### src/rtl/uart_rx_fifo.sv
// UART receive FIFO: buffers strobed bytes, serves edge-triggered pop/status reads on UARTOp.
// RxData updates 1 cycle after a command edge; pushes while full are dropped and flagged sticky Overflow.
module uart_rx_fifo #(
  parameter int DEPTH  = 16,
  parameter int ADDR_W = 4
) (
  input  logic              clk,
  input  logic              reset,
  input  logic              DataReadFromLine,
  input  logic [31:0]       ReadData,
  input  logic [1:0]        UARTOp,
  output logic [31:0]       RxData,
  output logic              Empty,
  output logic              Full,
  output logic              Overflow,
  output logic [ADDR_W:0]   Count
);

  localparam int PAD_W = 29 - ADDR_W - 1;

  logic [7:0]        mem [DEPTH];
  logic [ADDR_W-1:0] wr_ptr;
  logic [ADDR_W-1:0] rd_ptr;
  logic [1:0]        op_prev;

  logic pop_cmd;
  logic stat_cmd;
  logic pop_ok;
  logic push_ok;
  logic drop;
  logic unused_hi;

  assign unused_hi = ^ReadData[31:8];

  assign Empty = (Count == '0);
  assign Full  = (Count == (ADDR_W+1)'(DEPTH));

  // Commands act only on the first cycle UARTOp takes a value.
  assign pop_cmd  = (UARTOp == 2'b01) && (op_prev != 2'b01);
  assign stat_cmd = (UARTOp == 2'b11) && (op_prev != 2'b11);

  assign pop_ok  = pop_cmd && !Empty;
  // A pop in the same cycle frees the slot, so a full FIFO can still accept.
  assign push_ok = !reset && DataReadFromLine && (!Full || pop_cmd);
  assign drop    = DataReadFromLine && Full && !pop_cmd;

  always_ff @(posedge clk) begin
    if (push_ok) begin
      mem[wr_ptr] <= ReadData[7:0];
    end
  end

  always_ff @(posedge clk) begin
    if (reset) begin
      wr_ptr   <= '0;
      rd_ptr   <= '0;
      Count    <= '0;
      RxData   <= '0;
      Overflow <= 1'b0;
      op_prev  <= 2'b00;
    end else begin
      op_prev <= UARTOp;

      if (push_ok) begin
        wr_ptr <= wr_ptr + ADDR_W'(1);
      end
      if (pop_ok) begin
        rd_ptr <= rd_ptr + ADDR_W'(1);
      end

      case ({push_ok, pop_ok})
        2'b10:   Count <= Count + (ADDR_W+1)'(1);
        2'b01:   Count <= Count - (ADDR_W+1)'(1);
        default: Count <= Count;
      endcase

      if (pop_cmd) begin
        RxData <= pop_ok ? {24'h0, mem[rd_ptr]} : 32'hFFFF_FFFF;
      end else if (stat_cmd) begin
        RxData <= {Overflow, Full, Empty, {PAD_W{1'b0}}, Count};
      end

      // A drop in the same cycle as a status read keeps the flag set.
      if (drop) begin
        Overflow <= 1'b1;
      end else if (stat_cmd) begin
        Overflow <= 1'b0;
      end
    end
  end

endmodule

### config.mk
export PLATFORM = ihp-sg13g2
export DESIGN_NAME = uart_rx_fifo
export DESIGN_NICKNAME = d
export VERILOG_FILES = /design/src/rtl/uart_rx_fifo.sv
export SDC_FILE = /design/constraint.sdc
export NUM_CORES = 1
export LEC_CHECK = 0
export BUFFER_PORTS_ARGS = -buffer_cell sg13g2_buf_2
export CORE_ASPECT_RATIO = 1.25
export CORE_UTILIZATION = 41
export CTS_CLUSTER_SIZE = 6
export DETAILED_ROUTE_END_ITERATION = 10
export SYNTH_ARGS = -nofsm -noshare
export SYNTH_HDL_FRONTEND = slang
export SYNTH_SLANG_ARGS = --single-unit
### constraint.sdc
create_clock -name clk -period 2 [get_ports clk]
set_clock_uncertainty 0.2 [all_clocks]
set_input_delay 0.2 -clock clk [delete_from_list [all_inputs] [get_ports clk]]
set_output_delay 0.2 -clock clk [all_outputs]
set_load 0.005 [all_outputs]
# Yosys cells after proc, flatten, opt, wreduce, memory -nomap -nowiden
# Memories as Yosys holds them, arrays and structs flattened. A register that Yosys moved wholly into a read port is not among the register bits.
# Cells that the tools add are included.
op_classes:
  bitwise: 0
  shifts: 0
  mux: 10
  n_eq_ne: 7
  n_reduce_logical: 16
  n_addsub: 4
  n_div: 0
  order_cmp: 0
  multipliers: 0
op_table:
  columns: ["op", "count"]
  rows:
  - ["$mux W32", 3]
  - ["$pmux W5 S2", 1]
  - ["$add A4 B1 Y4 const B", 2]
  - ["$mux W4", 2]
  - ["$logic_and A1 B1 Y1", 7]
  - ["$reduce_bool A2 Y1", 3]
  - ["$add A5 B1 Y5 const B", 1]
  - ["$eq A5 B5 Y1 const B", 1]
  - ["$logic_not A5 Y1", 1]
  - ["$sub A5 B1 Y5 const B", 1]
  - ["$eq A2 B1 Y1 const B", 2]
  - ["$eq A2 B2 Y1 const B", 2]
  - ["$logic_not A1 Y1", 4]
  - ["$mux W1", 4]
  - ["$ne A2 B1 Y1 const B", 1]
  - ["$ne A2 B2 Y1 const B", 1]
  - ["$logic_or A1 B1 Y1", 1]
word_totals:
  latch_bits: 0
  romBits: 0
  mem_count: 1
  out_inout_bits: 40
  ramBits: 128
  register_bits: 48
memory_table:
  columns: ["name", "words", "width", "read_ports", "rd_clocked_by_memory_dff", "write_ports", "line", "source"]
  rows:
  - ["mem", 16, 8, 1, 1, 1, "21", "logic [7:0] mem [DEPTH];"]

# Depth between registers and ports, before layout
# Gate-level depths: netlist of the first run.
logic_depth:
  depth_word: 6
  depth_mapped: 8

# Worst setup path after synthesis of the first run
# No wires, ideal clock.
synth_path:
  kind: "register -> register"
  startpoint: "register Count[0]"
  endpoint: "memory mem[15][0]"
  setup_slack_ns: 0.465
  setup_time_ns: 0.122
  path_buffers: 2
  arrival_ns: 1.213
  stages_incl_launch_ff: 8
  t_required_ns: 1.678
  cell_sequence: "dfrbpq_1 buf_8 nor4_2 nand2_2 o21ai_1 or2_1 buf_8 mux2_1"
synth_via:
  elab_chain_len: 6
synth_rtl:
  columns: ["element", "line", "source"]
  rows:
  - ["from (decl)", "16", "output logic [ADDR_W:0] Count"]
  - ["from (signal assigned)", "72", "2'b10: Count <= Count + (ADDR_W+1)'(1);"]
  - ["from (signal assigned)", "73", "2'b01: Count <= Count - (ADDR_W+1)'(1);"]
  - ["from (signal assigned)", "74", "default: Count <= Count;"]
  - ["$eq A5 B5 Y1", "36", "assign Full = (Count == (ADDR_W+1)'(DEPTH));"]
  - ["$logic_not A1 Y1", "44", "assign push_ok = !reset && DataReadFromLine && (!Full || pop_cmd);"]
  - ["$logic_or A1 B1 Y1", "44", null]
  - ["$logic_and A1 B1 Y1", "44", null]
  - ["$mux W1", "48", "if (push_ok) begin"]
  - ["$mux W1 (implied by the code)", "49", "mem[wr_ptr] <= ReadData[7:0];"]
  - ["to (decl)", "21", null]
# Every way passes these cells.

# Final worst setup path of the first run
layout_path:
  startpoint: "input UARTOp[1]"
  endpoint: "memory mem[1][2]"
layout_via:
  elab_chain_len: 6
layout_rtl:
  columns: ["element", "line", "source"]
  rows:
  - ["from (decl)", "11", "input logic [1:0] UARTOp,"]
  - ["$eq A2 B1 Y1", "39", "assign pop_cmd = (UARTOp == 2'b01) && (op_prev != 2'b01);"]
  - ["$logic_and A1 B1 Y1", "39", null]
  - ["$logic_or A1 B1 Y1", "44", null]
  - ["$logic_and A1 B1 Y1", "44", null]
  - ["$mux W1", "48", null]
  - ["$mux W1 (implied by the code)", "49", null]
# Every way passes these cells.

==> impl_metrics.tcl, run 1 <==
set metrics [dict create \
    power_density_mw_per_mm2 516 \
    cts_made_buffers 49 \
    synth_most_common_cell "dfrbpq_1" \
    netlist_top_cells_count "dfrbpq_1 (160), mux2_1 (144), buf_1 (55), nor2_1 (40), mux4_1 (25)" \
    relSlewSlack 0.732 \
    path_class "primary input to flop" \
    grt_usage 0.0735 \
    synth_xor_area_frac 0.0114 \
    violations "max-fanout violations" \
    clkTransAtPathRegs_ns 0.03 \
    yosysTopAreaCell "dfrbpq_1" \
    ys.flop_type "dfrbpq_1" \
    clock_latency_ns 0.37 \
    htreeDepth 5 \
    area_delta_synth_final_pct 22.1 \
    worst-path-max-fanout 8 \
    synth_cells 599 \
    worst_slew_pin_slew_ns 0.672 \
    synthMuxAreaShare 0.265 \
    final_util 0.510 \
    n_antenna_cell 0 \
    post_drt_wl_per_cell_um 30.3 \
    std_cell_rows 54 \
    start_util 0.417 \
    routed_wl_mm 26.1 \
    start_kind "primary input" \
    synth-simple-area-share 0.0742 \
    synth_cell_types 32 \
    synth_top_area_frac 0.557 \
    synth_comb_area_leader "multiplexers" \
    setup_viol 0 \
    vdd_drop_max_v 0.00469 \
    slew_viol_final 0 \
    outcome "complete, but fails checks" \
    clockPowerShare 0.386 \
    synth_compound_area_frac 0.0336 \
    die_w_um 201 \
    synth.area.top_cells "dfrbpq_1 (56%), mux2_1 (19%), mux4_1 (6.8%)" \
    hold_depth 2 \
    layout-drive-gt1-share 0.153 \
    worstHoldStart "RxData[29]$_SDFFE_PP0P_" \
    nWellTaps 0 \
    end_kind "flop" \
    required_ns 2.05 \
    arrival_ns 1.94 \
    p_leak_nw 1150 \
    via_per_inst 5.88 \
    grt_start_max_net_pins 17 \
    port_buffers 52 \
    drv_fanout 1 \
    tritoncts "built" \
    antenna_found_initial 0 \
    startpoint "UARTOp[1]" \
    io_pins 77 \
    drt-pass1-iter-count 4 \
    r2r-start "Count[1]$_SDFFE_PP0P_" \
    cts_resized 0 \
    ys_ff_latch 160 \
    drc_errors 0 \
    cts.sinks 160 \
    vias 5051 \
    drtIter0Drc 239 \
    switching_share 0.164 \
    hold_viol 0 \
    hold_end "RxData[29]$_SDFFE_PP0P_" \
    cap_violations 0 \
    ant_nets 0 \
    grt_pass1_wl_mm 40.0 \
    yosys_warnings 1 \
    setup_ws_ns 0.106 \
    dieArea_mm2 0.0486 \
    overflow 0 \
    finalCriticalPeriod_ns 1.89 \
    rsz0062_at_grt "no" \
    pre_cts_slack_ns 0.0763 \
    cts_root_buf "buf_8" \
    seq_area_frac_synth 0.557 \
    cts_buffer_depth 3 \
    die_h_um 242 \
    gp_congestion 0.454 \
    post-route-period-util 0.947 \
    max_freq_ghz 0.528 \
    fin_nets 898 \
    syn_area_mm2 0.0141 \
    place_hpwl_mm 18.9 \
    fillers 1804 \
    comb_power_share 0.076 \
    rr_endpoint "mem[15][7]$_DFFE_PP_" \
    hp-class "flop to flop" \
    seqPwrFrac 0.538 \
    reg2reg_depth 5 \
    final.setup.tns_ns 0 \
    p_sw_mw 1.45 \
    syn_area_per_cell_um2 23.5 \
    p_int_mw 7.41 \
    reg2reg_slack_ns 0.22 \
    grt_pass1_vias 5491 \
    core_mm2 0.0337 \
]
-- stage by stage --
step | hold slack, ns | power (mW) | cells | area (µm²)
2_1_floorplan | 0.0810 | 5.26 | 758 | 15200
3_3_place_gp | 0.0875 | 5.42 | 795 | 15500
3_5_place_dp | 0.0902 | 5.45 | 795 | 15500
4_1_cts | 0.0974 | 8.89 | 856 | 17200
5_1_grt | 0.122 | 9.12 | 859 | 17200
6_report | 0.0941 | 8.86 | 859 | 17200
-- per-layer routing --
metal / vias up / share of wire / GRT usage / wire, µm
Metal1: 2634 / - / - / -
Metal2: 2341 / 0.57 / 0.193 / 14800
Metal3: 76 / 0.41 / 0.109 / 10700
Metal4: 0 / 0.021 / 0.000452 / 539
Metal5: - / 0 / 0 / 0
-- power groups by stage --
stage	Sequential (mW)	Combinational, mW	Clock [mW]
floorplan	4.75	0.509	0
global placement	4.78	0.636	0
detailed placement	4.80	0.651	0
CTS	4.76	0.670	3.46
global route	4.78	0.739	3.60
finish	4.76	0.672	3.42
-- kinds of logic (layout without fill, tap and decap cells) --
group           count (synthesis)  after routing
xor+xnor                       11             11
flops                         160            160
compound gates                 45             45
mux                           177            177
buf+inv                        88            189
simple gates                  117            117
other cells                     1            160
-- critical path, stage by stage --
cell,delay (ns)
dlygate4sd3_1,0.36
buf_2,0.10
nand2b_1,0.12
nor2_1,0.19
o21ai_1,0.14
nor2_1,0.54
mux2_1,0.29
-- state kept, by name, summed over array words and instances (netlist names), named ones only --
signal    cells
Overflow      1
op_prev       2
wr_ptr        4
rd_ptr        4
RxData       12
mem         128
Count         5
-- repair_timing --
action | in CTS | in global routing
hold buffers | 12 | 0
setup endpoints to repair | 0 | 2
hold endpoints to repair | 94 | 0
setup buffers | 0 | 3
-- cell usage in the layout, fill, tap and decap left out, types with 7 or more instances in the layout --
cell,Yosys,final
mux2_2,8,8
dfrbpq_1,160,160
dlygate4sd3_1,0,12
tiehi,1,160
nor2b_1,14,14
buf_8,5,35
nor3_1,16,16
mux4_1,25,25
a22oi_1,18,18
mux2_1,144,144
nand2_1,11,11
buf_1,55,49
nor2_1,40,40
a21oi_1,13,13
o21ai_1,7,7
buf_2,6,68
inv_1,8,8
buf_16,0,16
-- how the worst max path moves through the flow --
stage	end	depth (start not counted)	slack [ns]
floorplan	mem[15][0]$_DFFE_PP_	7	0.46
global placement	flop	7	0.15
detailed placement	mem[1][7]$_DFFE_PP_	5	0.08
CTS	flop	7	0.12
global route	mem[1][2]$_DFFE_PP_	7	0.01
finish	mem[1][2]$_DFFE_PP_	7	0.11
-- final cells by class --
type                       count  area [µm²]  share of cell area
timing repair buffer         132        1230              0.0716
multi-input combinational    350        5400               0.314
clock buffer                  49        1500              0.0876
sequential                   160        7840               0.456
tie                          160        1160              0.0676
inverter                       8        43.5             0.00253
No activity file was read; power rests on OpenSTA's default activity.
==> run 2, diff against run 1 <==
--- a/config.mk
+++ b/config.mk
@@ -7,9 +7,11 @@
 export LEC_CHECK = 0
 export BUFFER_PORTS_ARGS = -buffer_cell sg13g2_buf_2
 export CORE_ASPECT_RATIO = 1.25
+export CORE_MARGIN = 20
 export CORE_UTILIZATION = 41
 export CTS_CLUSTER_SIZE = 6
 export DETAILED_ROUTE_END_ITERATION = 10
+export PLACE_DENSITY_LB_ADDON = 0.2
 export SYNTH_ARGS = -nofsm -noshare
 export SYNTH_HDL_FRONTEND = slang
 export SYNTH_SLANG_ARGS = --single-unit
==> run 2 against run 1 <==
The run still ends with max-fanout violations unresolved. Cell area grew 0.11%. Sequential power is essentially flat. Core utilization rose by 0.054 points. Die area is 4.6% higher. Fmax rose by 7.8%. Worst setup slack better by 0.14 ns. Wire length grew 0.49%. Hold slack gained 0.0093 ns. First-iteration DRC count shrank 23%. Critical endpoint is now mem[10][1]$_DFFE_PP_. Largest power group unchanged. Highest routed layer unchanged.
==> impl_metrics.tcl, run 2 (synthesis gave the netlist of run 1 again) <==
set metrics [dict create \
    startpoint "reset" \
    setup_viol 0 \
    r2r-start "Count[2]$_SDFFE_PP0P_" \
    drt-metal2-wl_mm 14.2 \
    violations "max-fanout violations" \
    vdd_drop_max_v 0.00601 \
    clkTransAtPathRegs_ns 0.02 \
    vias 5062 \
    layout-drive-gt1-share 0.152 \
    place_hpwl_mm 19.3 \
    n_antenna_cell 0 \
    required_ns 2.05 \
    core_mm2 0.0337 \
    finalCriticalPeriod_ns 1.76 \
    ant_nets 0 \
    worst_slew_pin_slew_ns 0.425 \
    final_cell_mix "dfrbpq_1 (160), tiehi (160), mux2_1 (144)" \
    fillers 1847 \
    cts_buffer_depth 3 \
    htreeDepth 5 \
    dieArea_mm2 0.0508 \
    cts_made_buffers 49 \
    final.setup.tns_ns 0 \
    relSlewSlack 0.831 \
    setup_ws_ns 0.244 \
    drtIter0Drc 185 \
    end_kind "flop" \
    pre_cts_slack_ns 0.230 \
    slew_viol_final 0 \
    nWellTaps 0 \
    routed_wl_mm 26.2 \
    crit_chain "dlygate4sd3_1 > buf_2 > nor2b_1 > nand3b_1 > a21o_1 > nor3_1 > buf_1 > mux2_1" \
    antenna_found_initial 0 \
    drt-pass1-iter-count 4 \
    path_class "primary input to flop" \
    hold_viol 0 \
    metal4WireLength_um 811 \
    worstHoldStart "RxData[30]$_SDFFE_PP0P_" \
    tritoncts "built" \
    die_w_um 206 \
    fin_nets 900 \
    port_buffers 52 \
    multi_input_area_mm2 0.00540 \
    io_pins 77 \
    area_delta_synth_final_pct 22.3 \
    grt_pass1_wl_mm 39.9 \
    grt_usage 0.0703 \
    largest_registers "mem (128), RxData (12), Count (5)" \
    cts.sinks 160 \
    die_h_um 247 \
    drc_errors 0 \
    grt_pass1_vias 5476 \
    dp.cells 797 \
    hp-class "flop to flop" \
    cp_slowest_stage_delay_ns 0.36 \
    post-route-period-util 0.878 \
    fin_cells 861 \
    largest_register "mem" \
    drv_fanout 1 \
    cts_root_buf "buf_8" \
    arrival_ns 1.80 \
    start_kind "primary input" \
    rsz0062_at_grt "no" \
    power_density_mw_per_mm2 514 \
    path_buf_inv 3 \
    start_util 0.417 \
    std_cell_rows 54 \
    largest_register_ffs 128 \
    wl_metal3_mm 11.2 \
    cts_resized 0 \
    post_drt_wl_per_cell_um 30.4 \
    gp_congestion 0.522 \
    whs_ns 0.103 \
    seq_area_mm2 0.00784 \
    cap_violations 0 \
    slowest_stage "dlygate4sd3_1" \
    via_per_inst 5.88 \
    p_leak_nw 1140 \
    clock_latency_ns 0.37 \
    path_delay_family "buffers and inverters" \
    worst-path-max-fanout 7 \
    max_freq_ghz 0.569 \
    overflow 0 \
    outcome "complete, but fails checks" \
    power_mw 8.84 \
    grt_start_max_net_pins 17 \
]
## run 2: cell types whose count changed in the layout (fill, tap and decap cells not counted)
cell           before  now
buf_4               1    2
dlygate4sd3_1      12   15
buf_2              68   69
buf_1              49   48
buf_8              35   33
## run 2: layer usage
metal,share of wire,global-route usage
Metal3,0.43,0.105
Metal5,0,0
Metal2,0.54,0.180
Metal4,0.031,0.00480
## run 2: worst paths after layout
| kind | end | slack, ns | cells past startpoint |
|---|---|---|---|
| setup / recovery | mem[10][1]$_DFFE_PP_ | 0.24 | 8 |
| hold / removal | RxData[30]$_SDFFE_PP0P_ | 0.10 | 2 |
| setup reg to reg | mem[15][6]$_DFFE_PP_ | 0.30 | 6 |
| hold reg to reg | RxData[30]$_SDFFE_PP0P_ | 0.10 | 2 |
## run 2: layout make-up
cell class | instances | share of cell area
flip-flops and latches | 160 | 0.456
multi-input cells | 350 | 0.314
clock buffers | 49 | 0.0875
repair buffers | 134 | 0.0726
tie cells | 160 | 0.0675
inverters | 8 | 0.00253
## run 2: repair_timing
item                                   CTS  global route
setup buffers                            0             0
setup endpoints to repair                0             0
hold buffers                            15             0
endpoints found under the hold margin   71             0
## run 2: stage by stage
step                utilization  instance area, µm²
floorplan                     -               15200
global placement          0.458               15400
detailed placement        0.458               15400
CTS                       0.510               17200
global route              0.510               17200
finish                    0.510               17200
## run 2: tightest hold or removal path, cell delays in order (launching register included)
cell and delay [ns]:
dfrbpq_1 0.18, nand2_1 0.04, a21oi_1 0.05
## run 2: power breakdown
| group | internal [mW] | switching (mW) | total [mW] |
|---|---|---|---|
| clock network | 2.37 | 1.04 | 3.41 |
| logic | 0.373 | 0.298 | 0.672 |
| registers | 4.66 | 0.0925 | 4.75 |
| total | 7.40 | 1.43 | 8.84 |
==> run 3, diff against run 2 <==
--- a/config.mk
+++ b/config.mk
@@ -9,6 +9,7 @@
 export CORE_ASPECT_RATIO = 1.25
 export CORE_MARGIN = 20
 export CORE_UTILIZATION = 41
+export CTS_BUF_LIST = sg13g2_buf_8
 export CTS_CLUSTER_SIZE = 6
 export DETAILED_ROUTE_END_ITERATION = 10
 export PLACE_DENSITY_LB_ADDON = 0.2
==> run 3 against run 2 <==
The flow still finishes with violations (max-fanout violations). Non-clock buffer count down 6. Core utilization fell by 1.3 points. Sequential cell count unchanged. Wire length fell by 0.24%. Die area stayed put. First-iteration DRC count up 17%. Register-to-register slack hardly changed. Clock power is 20% lower. Critical path depth unchanged. Count of clock-buffer cells in the layout unchanged. Combinational power is 0.9% lower. Highest routed layer unchanged.
==> impl_metrics.tcl, run 3 (synthesis gave the netlist of run 1 again) <==
set metrics [dict create \
    drt-pass1-iter-count 4 \
    grt_start_max_net_pins 17 \
    rsz0062_at_grt "no" \
    antenna_found_initial 0 \
    nWellTaps 0 \
    outcome "complete, but fails checks" \
    post_drt_wl_per_cell_um 30.6 \
    port_buffers 52 \
    std_cell_rows 54 \
    final_cell_mix "dfrbpq_1 (160), tiehi (160), mux2_1 (144)" \
    finalCriticalPeriod_ns 1.83 \
    rr_endpoint "mem[15][6]$_DFFE_PP_" \
    arrival_ns 1.81 \
    r2r-start "Count[2]$_SDFFE_PP0P_" \
    cts_made_buffers 49 \
    htreeDepth 5 \
    setup_viol 0 \
    routed_wl_mm 26.1 \
    end_kind "flop" \
    whs_ns 0.0334 \
    worst-path-max-fanout 7 \
    reg2reg_slack_ns 0.30 \
    layout-drive-gt1-share 0.153 \
    violations "max-fanout violations" \
    vdd_drop_max_v 0.00408 \
    largest_registers "mem (128), RxData (12), Count (5)" \
    slew_viol_final 0 \
    reg2reg_depth 6 \
    fin_nets 894 \
    max_freq_ghz 0.546 \
    power_density_mw_per_mm2 487 \
    setup.worst_path.end "mem[10][7]$_DFFE_PP_" \
    worst_slew_pin_slew_ns 0.416 \
    final.setup.tns_ns 0 \
    io_pins 77 \
    hp-class "primary input to flop" \
    start_util 0.417 \
    grt_pass1_vias 5427 \
    area_delta_synth_final_pct 19.1 \
    grt_pass1_wl_mm 39.8 \
    drv_fanout 1 \
    dieArea_mm2 0.0508 \
    required_ns 1.98 \
    die_h_um 247 \
    largest_register_ffs 128 \
    cap_violations 0 \
    place_hpwl_mm 19.3 \
    start_kind "primary input" \
    largest_register "mem" \
    ant_nets 0 \
    via_per_inst 5.87 \
    post-route-period-util 0.915 \
    cts_root_buf "buf_8" \
    clock_latency_ns 0.30 \
    gp_congestion 0.522 \
    p_leak_nw 1150 \
    startpoint "reset" \
    path_class "primary input to flop" \
    cts_buffer_depth 3 \
    postCtsSetupRepairBufs 0 \
    hold_viol 0 \
    core_mm2 0.0337 \
    overflow 0 \
    n_antenna_cell 0 \
    clkTransAtPathRegs_ns 0.02 \
    relSlewSlack 0.834 \
    die_w_um 206 \
    vias 5022 \
    drtIter0Drc 216 \
    grt_usage 0.0703 \
    cts.sinks 160 \
    tritoncts "built" \
    drc_errors 0 \
]
==> run 3: worst min-delay path by stage <==
stage,from,slack [ns],end,depth (start not counted)
3_5_place_dp,RxData[30]$_SDFFE_PP0P_,0.1,RxData[30]$_SDFFE_PP0P_,2
4_1_cts,DataReadFromLine,0.004,Count[4]$_SDFFE_PP0P_,4
3_3_place_gp,RxData[30]$_SDFFE_PP0P_,0.08,RxData[30]$_SDFFE_PP0P_,2
2_1_floorplan,RxData[30]$_SDFFE_PP0P_,0.08,RxData[30]$_SDFFE_PP0P_,2
5_1_grt,DataReadFromLine,0.01,Count[4]$_SDFFE_PP0P_,4
6_report,DataReadFromLine,0.03,Count[4]$_SDFFE_PP0P_,4
==> run 3: final cells by class <==
| cell class | count | area (µm²) |
|---|---|---|
| Multi-Input combinational cell | 350 | 5400 |
| Tie cell | 160 | 1160 |
| Fill cell | 1890 | 17000 |
| Clock buffer | 49 | 1160 |
| Inverter | 8 | 43.5 |
| Timing Repair Buffer | 128 | 1150 |
| Sequential cell | 160 | 7840 |
==> run 3: per-layer routing <==
layer | global-route usage | wire [µm] | part of all wire
Metal2 | 0.183 | 14300 | 0.55
Metal4 | 0.00288 | 719 | 0.028
Metal3 | 0.105 | 11100 | 0.43
Metal5 | 0 | 0 | 0
==> run 3: stage by stage <==
| stage | total power, mW | setup WS, ns | instance area, µm² | utilization | std cells |
|---|---|---|---|---|---|
| 6_report | 8.15 | 0.170 | 16800 | 0.497 | 855 |
| 5_1_grt | 8.41 | 0.0830 | 16800 | 0.497 | 855 |
| 4_1_cts | 8.19 | 0.178 | 16800 | 0.497 | 855 |
| 3_5_place_dp | 5.44 | 0.230 | 15400 | 0.458 | 797 |
| 3_3_place_gp | 5.42 | 0.250 | 15400 | 0.458 | 797 |
| 2_1_floorplan | 5.26 | 0.465 | 15200 | - | 758 |
==> run 3: worst max-delay path, cell delays in order <==
cell	delay (ns)
dlygate4sd3_1	0.36
buf_2	0.11
nor2b_1	0.26
nand3b_1	0.14
a21o_1	0.17
nor3_1	0.11
buf_1	0.24
mux2_1	0.21
==> run 3: what timing repair did <==
item | in CTS | in global routing
endpoints found under the hold margin | 17 | 0
resized for setup | 0 | 0
hold buffers | 9 | 0
==> run 3: where the power goes <==
group / switching, mW / total, mW / internal (mW)
Combinational: 0.299 / 0.666 / 0.367
Sequential: 0.0915 / 4.75 / 4.66
Clock: 0.945 / 2.74 / 1.79
Total: 1.34 / 8.15 / 6.82
